==> src/rtl/pixel_frame_buf.sv <==
// pixel_frame_buf
//   Captures one 256-pixel frame from the serial-to-pixel stage, then drains it
//   to a downstream consumer with a valid/ready handshake, one pixel per cycle.
//   Addresses never written in the frame read back as 8'h00 (a written-flag
//   vector masks the unreset storage).
//
// Ports
//   clk, reset            rising-edge clock, async active-high reset
//   pixel_wr/addr/dataout pixel write port (honoured in FILL only)
//   pixel_finish          upstream frame-complete flag
//   rd_start              begin draining a captured frame (READY only)
//   rd_ready              downstream accepts rd_data this cycle
//   rd_valid/data/addr    drain output, rd_last marks address 255
//   frame_done            frame captured, not yet drained
//   wr_count              distinct addresses written this frame (0..256)
//   ovw_err, late_err     sticky rewrite / write-outside-FILL flags
//   chksum                mod-2^16 sum of drained bytes
//
// Build option
//   PFB_CHECKSUM_EN  when defined, chksum accumulates drained bytes; otherwise
//                    chksum is tied to zero and no adder exists.

module pixel_frame_buf (
  input  logic        clk,
  input  logic        reset,
  input  logic        pixel_wr,
  input  logic [7:0]  pixel_addr,
  input  logic [7:0]  pixel_dataout,
  input  logic        pixel_finish,
  input  logic        rd_start,
  input  logic        rd_ready,
  output logic        rd_valid,
  output logic [7:0]  rd_data,
  output logic [7:0]  rd_addr,
  output logic        rd_last,
  output logic        frame_done,
  output logic [8:0]  wr_count,
  output logic        ovw_err,
  output logic        late_err,
  output logic [15:0] chksum
);

  typedef enum logic [1:0] {S_FILL, S_READY, S_DRAIN} state_e;

  state_e       state_q, state_d;
  logic [255:0] flags_q, flags_d;
  logic [8:0]   wr_count_q, wr_count_d;
  logic         ovw_q, ovw_d, late_q, late_d;
  logic         rd_valid_q, rd_valid_d;
  logic [7:0]   rd_addr_q, rd_addr_d;
  logic [7:0]   rd_data_q;
  logic         rd_load;
  logic         mem_we;

  logic [7:0]   mem [256];

  always_comb begin
    state_d    = state_q;
    flags_d    = flags_q;
    wr_count_d = wr_count_q;
    ovw_d      = ovw_q;
    late_d     = late_q;
    rd_valid_d = rd_valid_q;
    rd_addr_d  = rd_addr_q;
    rd_load    = 1'b0;
    mem_we     = 1'b0;
    unique case (state_q)
      S_FILL: begin
        if (pixel_wr) begin
          mem_we = 1'b1;
          if (flags_q[pixel_addr]) begin
            ovw_d = 1'b1;
          end else begin
            flags_d[pixel_addr] = 1'b1;
            wr_count_d          = wr_count_q + 9'd1;
          end
        end
        // a write in the same cycle as pixel_finish still lands above
        if (pixel_finish || wr_count_d == 9'd256) state_d = S_READY;
      end
      S_READY: begin
        if (pixel_wr) late_d = 1'b1;
        if (rd_start) begin
          state_d    = S_DRAIN;
          rd_valid_d = 1'b1;
          rd_addr_d  = 8'd0;
          rd_load    = 1'b1;
        end
      end
      S_DRAIN: begin
        if (pixel_wr) late_d = 1'b1;
        if (rd_ready) begin
          if (rd_addr_q == 8'hFF) begin
            state_d    = S_FILL;
            rd_valid_d = 1'b0;
            rd_addr_d  = 8'd0;
            flags_d    = '0;
            wr_count_d = 9'd0;
            ovw_d      = 1'b0;
            late_d     = 1'b0;
          end else begin
            // prefetch the next pixel during the transfer: no bubble
            rd_addr_d = rd_addr_q + 8'd1;
            rd_load   = 1'b1;
          end
        end
      end
      default: state_d = S_FILL;
    endcase
  end

  always_ff @(posedge clk or posedge reset) begin
    if (reset) begin
      state_q    <= S_FILL;
      flags_q    <= '0;
      wr_count_q <= 9'd0;
      ovw_q      <= 1'b0;
      late_q     <= 1'b0;
      rd_valid_q <= 1'b0;
      rd_addr_q  <= 8'd0;
    end else begin
      state_q    <= state_d;
      flags_q    <= flags_d;
      wr_count_q <= wr_count_d;
      ovw_q      <= ovw_d;
      late_q     <= late_d;
      rd_valid_q <= rd_valid_d;
      rd_addr_q  <= rd_addr_d;
    end
  end

  // storage carries no reset; the flags decide what is visible
  always_ff @(posedge clk) begin
    if (mem_we) mem[pixel_addr] <= pixel_dataout;
  end

  // registered read; flags are stable outside FILL, so reading them here is safe
  always_ff @(posedge clk or posedge reset) begin
    if (reset) rd_data_q <= 8'h00;
    else if (rd_load) rd_data_q <= flags_q[rd_addr_d] ? mem[rd_addr_d] : 8'h00;
  end

`ifdef PFB_CHECKSUM_EN
  logic [15:0] chksum_q;
  always_ff @(posedge clk or posedge reset) begin
    if (reset) chksum_q <= 16'h0000;
    else if (state_q == S_READY && rd_start) chksum_q <= 16'h0000;
    else if (state_q == S_DRAIN && rd_ready) chksum_q <= chksum_q + {8'h00, rd_data_q};
  end
  assign chksum = chksum_q;
`else
  assign chksum = 16'h0000;
`endif

  assign rd_valid   = rd_valid_q;
  assign rd_data    = rd_data_q;
  assign rd_addr    = rd_addr_q;
  assign rd_last    = rd_valid_q & (rd_addr_q == 8'hFF);
  assign frame_done = (state_q == S_READY);
  assign wr_count   = wr_count_q;
  assign ovw_err    = ovw_q;
  assign late_err   = late_q;

endmodule
==> config.mk <==
export PLATFORM = ihp-sg13g2
export DESIGN_NAME = pixel_frame_buf
export DESIGN_NICKNAME = d
export VERILOG_FILES = /design/src/rtl/pixel_frame_buf.sv
export SDC_FILE = /design/constraint.sdc
export NUM_CORES = 2
export LEC_CHECK = 0
export BUFFER_PORTS_ARGS = -buffer_cell sg13g2_buf_4
export CORE_MARGIN = 20
export CORE_UTILIZATION = 30
export CTS_BUF_LIST = sg13g2_buf_4
export DETAILED_ROUTE_END_ITERATION = 6
export MAX_ROUTING_LAYER = Metal4
export PLACE_DENSITY_LB_ADDON = 0.08
export SYNTH_ARGS = -nofsm -noshare
export SYNTH_HDL_FRONTEND = slang
export SYNTH_SLANG_ARGS = --single-unit
==> constraint.sdc <==
create_clock -name clk -period 5.6 [get_ports clk]
set_input_delay 0.56 -clock clk [delete_from_list [all_inputs] [get_ports clk]]
set_output_delay 0.56 -clock clk [all_outputs]
set_load 0.05 [all_outputs]
Word-level counts from Yosys, hierarchy flattened
Memory sizes are Yosys's and may differ from the RTL's.
Index checks and enable logic that the tools add are counted.
Word-level totals
  bits in registers: 286
  latch bits: 0
  memory bits (writable): 2048
  ROM bits: 0
  input bits: 22
  output and inout bits: 46
  word-level logic and storage cells: 83
  memories kept: 1
Operators by class
  $add $sub $neg: 2
  multiply operators: 0
  divide/modulo/power cells: 0
  order comparisons: 3
  equal/unequal tests: 11
  shift operators: 0
  mux-type cells: 46
  bitwise logic cells: 2
  reduce and logical (&&, ||, !) cells: 10
Memory list
  mem: depth 256, bits a word 8, read ports 1, clocked after Yosys merged registers in 0, wr ports 1, line 55  | logic [7:0] mem [256];
Operator list (count)
  2-to-1 mux 256 bit: 4
  one-hot mux 256 bit (2 select lines): 1
  bitwise OR 256 bit: 1
  2-to-1 mux 9 bit: 5
  2-to-1 mux 8 bit: 4
  < comparator 8 x 9 -> 1 bit, second input constant: 2
  2-to-1 mux 1 bit: 18
  one-hot mux 9 bit (2 select lines): 1
  binary-select mux 1 bit (select 8 bit): 2
  one-hot mux 8 bit (2 select lines): 1
  inequality test 2 bit, second input constant: 7
  AND reduction 5 bit: 2
  adder 9 x 1 -> 9 bit, second input constant: 1
  equality test 9 bit, second input constant: 1
  adder 8 x 1 -> 8 bit, second input constant: 1
  demux 1 bit (select 8 bit): 1
  equality test 8 bit, second input constant: 1
  greater-or-equal comparator 8 x 1 -> 1 bit, second input constant: 1
  2-to-1 mux 2 bit: 4
  one-hot mux 1 bit (2 select lines): 4
  AND reduction 4 bit: 2
  one-hot mux 2 bit (3 select lines): 1
  nonzero test 2 bit: 2
  AND reduction 3 bit: 1
  6 further kinds: 6

Longest topological paths before layout
  depth in word-level cells: 9
  gate-level depth with buffers: 20
  mapped depth without buffers: 12

Worst setup path after synthesis
No wires, ideal clock.
  path type: input-to-reg
  from: input rd_start
  to: register rd_data_q[3], in the netlist rd_data[3]
  setup time: 122 ps
  arrival: 2339 ps
  slack: 3138 ps
  stages: 19
  cell sequence: buf_8 -> nor2b_2 -> buf_4 -> a221oi_1 -> buf_8 -> nor2_2 -> buf_8 -> inv_4 -> buf_16 -> buf_16 -> buf_16 -> buf_8 -> buf_8 -> mux4_1 -> a221oi_1 -> a221oi_1 -> a21o_1 -> a221oi_1 -> o21ai_1
Between the ends
  cells in the longest elaborated chain, start to end: 5
  elaborated cells between the ends (all ways): 8
  classes of those cells: mux: 7; memory: 1
Ends and longest elaborated chain
  start, declared: line 30  | input logic rd_start,
  2-to-1 mux 8 bit: line 83  | if (rd_start) begin
  one-hot mux 8 bit (2 select lines): line 67  | unique case (state_q)
  binary-select mux 1 bit (select 8 bit): line 140  | else if (rd_load) rd_data_q <= flags_q[rd_addr_d] ? mem[rd_addr_d] : 8'h00;
  2-to-1 mux 1 bit (not written as such): line 140
  2-to-1 mux 8 bit: line 140
  end signal, assigned: line 140
  end, declared: line 51  | logic [7:0] rd_data_q;
Several ways; a longest one is shown, not always the timed one. The select of a mux whose other input is x is not followed.
A chain may end at the register's enable or synchronous reset.

Worst setup path in the final report
  from: register state_q[1]
  to: register rd_data_q[7], in the netlist rd_data[7]
Between the ends
  cells in the longest elaborated chain, start to end: 5
  elaborated cells between the ends (all ways): 8
  classes of those cells: eq/ne: 2; mux: 5; memory: 1
Ends and longest elaborated chain
  start, declared: line 45  | state_e state_q, state_d;
  start signal, assigned: line 122  | state_q <= state_d;
  equality test 2 bit / equality test 2 x 1 -> 1 bit (equally long branches): line 67
  one-hot mux 8 bit (2 select lines): line 67
  binary-select mux 1 bit (select 8 bit): line 140
  2-to-1 mux 1 bit (not written as such): line 140
  2-to-1 mux 8 bit: line 140
Several ways; a longest one is shown, not always the timed one. The select of a mux whose other input is x is not followed.

==> flow_summary.json <==
{
  "n_tap_cell": 0,
  "r2r_end": "rd_data[7]$_DFFE_PP0P_",
  "layout_common_cells": "2350 x mux2_1, 2334 x dfrbpq_1, 2048 x tiehi",
  "vdd_ir_drop_max_uv": 2783,
  "pwr-share-seq_pct": 59.2,
  "critPathCaptureType": "register",
  "avgSynthCellArea_um2": 23.72,
  "status": "finished, violations left",
  "dr.pass1.iters": 5,
  "sw_frac_of_total_pct": 23.71,
  "grtUsagemetal2_pct": 23.53,
  "cts_tree": "built",
  "synth_seq_area_share_pct": 54.78,
  "area_delta_synth_final_pct": 11.58,
  "worstPathArrival_ns": 5.21,
  "io_buffers": 51,
  "clk-insertion-delay-late_ns": 0.91,
  "overflow": 0,
  "use_metal4_pct": 0.2421,
  "rsz0062_at_grt": "false",
  "crit_required_ns": 6.38,
  "power.density_nw_per_um2": 174.5,
  "routed_wl_um": 644900,
  "hold_path_depth": 3,
  "cts_num_sinks": 2334,
  "worst_slew_pin_slew_ns": 1.747,
  "synth_cell_types": 44,
  "vias": 77160,
  "p_int_uw": 30980,
  "num_rows": 219,
  "pwr-share-clk_pct": 23.7,
  "tns_ns": 0,
  "p_switching_uw": 9636,
  "path_clk_slew_ns": 0.05,
  "clockBufferDepth": 5,
  "hold_class": "in2reg",
  "numCtsBuffers": 648,
  "hold_end": "mem[162][4]$_DFFE_PP_",
  "path_class": "reg2reg",
  "worstHoldStart": "pixel_dataout[4]",
  "max_freq_mhz": 225.8,
  "die_w_um": 874.1,
  "slowest_delay_ns": 0.49,
  "slowest_stage": "nand4_1",
  "setup_slack_ns": 1.171,
  "place.gp.congestion": 0.5929,
  "ioPinCount": 68,
  "cap_violations": 0,
  "setup_viol": 0,
  "slew_headroom_pct": 30.33,
  "drt_iter0_drc": 4340,
  "hold_violations": 0,
  "skew_ns": 0.05064,
  "core_um2": 690200,
  "power.leakage_uw": 29.58,
  "die_area_um2": 764100,
  "nets": 11720,
  "viasPerCell": 6.439,
  "period_needed_ns": 4.429,
  "ys.flop_type": "dfrbpq_1",
  "antenna_found_initial": 35,
  "initial_utilization_pct": 30.24,
  "wl_per_cell_um": 53.82,
  "grt_max_degree": 17,
  "cp_max_fo": 8,
  "startpoint_type": "register",
  "p_comb_share_pct": 17.1,
  "layout_commonest_cell": "mux2_1",
  "pre_cts_slack_ns": 0.9059,
  "synth_cells": 8799,
  "r2r-start": "state_q[1]$_DFFE_PP0P_",
  "finalCritPeriodShare_pct": 79.09,
  "grt_use_total_pct": 14.66,
  "report.final.slew_viol_count": 0,
  "ctsResizeCount": 0,
  "rrSetupSlack_ns": 1.17,
  "drive_above_1_share_pct": 8.070,
  "dp_hpwl_um": 491400,
  "netlist_area_um2": 208700,
  "cpMostUsedCell": "buf_1",
  "path_cells": "buf_1 -> nor2b_2 -> buf_1 -> a22oi_1 -> nand2_2 -> buf_1 -> buf_2 -> buf_1 -> buf_1 -> buf_1 -> mux2_1 -> mux4_1 -> nor2_1 -> o21ai_1 -> nand4_1 -> and4_1 -> a21o_1 -> o21ai_1",
  "grt_pass1_wl_um": 865100,
  "drv_fanout": 8,
  "grt_pass1_vias": 84100,
  "violations": "fanout limit",
  "drc_errors": 0,
  "htreeDepth": 7,
  "antenna_left": 0,
  "ys_ff_latch": 2334,
  "die_h_um": 874.1,
  "synth_warnings": 1,
  "top_usage_layer": "Metal2",
  "rr_worst_depth": 18,
  "use_metal3_pct": 19.19,
  "cts_root_buf": "buf_4"
}
[stage by stage]
stage	instance area [µm²]	total power, µW	instances	utilization [%]	hold WS, ns
2_1_floorplan	223700	28630	10860	-	0.2699
3_5_place_dp	220900	31360	11020	32.01	0.2883
5_1_grt	232800	42080	11970	33.74	0.002851
3_3_place_gp	220900	31350	11020	32.01	0.2829
6_report	232900	40640	11980	33.74	0.2924
4_1_cts	232800	40710	11970	33.73	0.006499
[worst max-delay path by stage]
stage / from / cells after the start / end / slack (ns)
after detailed placement: rd_ready / 18 / rd_data[6]$_DFFE_PP0P_ / 0.91
final: state_q[1]$_DFFE_PP0P_ / 18 / rd_data[7]$_DFFE_PP0P_ / 1.17
after global placement: rd_ready / 18 / rd_data[6]$_DFFE_PP0P_ / 0.92
after global routing: state_q[1]$_DFFE_PP0P_ / 18 / rd_data[7]$_DFFE_PP0P_ / 0.89
after CTS: state_q[1]$_DFFE_PP0P_ / 18 / rd_data[7]$_DFFE_PP0P_ / 1.17
after floorplan: reset / 1 / flags_q[0]$_DFFE_PP0P_ / 0.006
[cell type report]
class	count	area, µm²
repair buffers	1273	10230
multi-input cells	5326	81440
clock inverters	213	1248
clock buffers	709	10290
flip-flops and latches	2334	114300
inverters	51	313.9
tie cells	2064	14980
diodes	12	65.32
fillers	43680	457300
[kinds of logic (layout without fill, tap and decap cells)]
logic type	count (synthesis)	after routing	share of synthesized area, %
multiplexers	2756	2756	27.83
flip-flops	2334	2334	54.78
AND/OR/NAND/NOR	1593	1593	6.411
buffers and inverters	1137	2246	6.201
AO/OA/AOI/OAI	976	976	4.765
other	2	2076	0.006954
XOR/XNOR	1	1	0.006954
[what timing repair did]
action / in CTS / in global routing
endpoints found under the hold margin: 157 / 4
setup buffers: 0 / 0
hold buffers: 22 / 2
setup endpoints to repair: 0 / 0
[synth_stat cells, types with 148 or more instances]
cell      number  area (µm²)
buf_2        374        3393
buf_1        417        3026
nor2_1       356        2584
a22oi_1      170        1844
dfrbpq_1    2334      114300
mux4_1       405       15430
mux2_1      2350       42640
nand2_1      589        4275
o21ai_1      470        4264
nand3_1      195        1769
buf_8        148        3491
a21oi_1      178        1615
[sequential cells by signal, summed over array words and instances, names as in the netlist]
| signal | count |
|---|---|
| rd_addr | 8 |
| flags_q | 256 |
| rd_data | 8 |
| wr_count | 9 |
| rd_valid | 1 |
| ovw_err | 1 |
| late_err | 1 |
| state_q | 2 |
| mem | 2048 |
[power by group through the flow]
stage / combinational (µW) / sequential [µW] / clock (µW)
floorplan: 4340 / 24300 / 0
global placement: 6970 / 24400 / 0
detailed placement: 6970 / 24400 / 0
CTS: 7010 / 24100 / 9620
global route: 7500 / 24100 / 10500
finish: 6940 / 24100 / 9620
[per-layer routing]
layer	wire, µm	part of all wire (%)	vias to the layer above
Metal1	-	-	38030
Metal2	311000	48	37780
Metal3	318100	49	1348
Metal4	15830	2.5	0
Metal5	0	0	-
[critical path, delay by kind of cell, from the launching register on]
family	cells	cell delay (ns)
multiplexers	2	0.41
AND/OR/NAND/NOR	5	1.14
buffers and inverters	7	1.87
AO/OA/AOI/OAI	4	0.66
flip-flops	1	0.22
No activity file was read; power rests on OpenSTA's default activity.
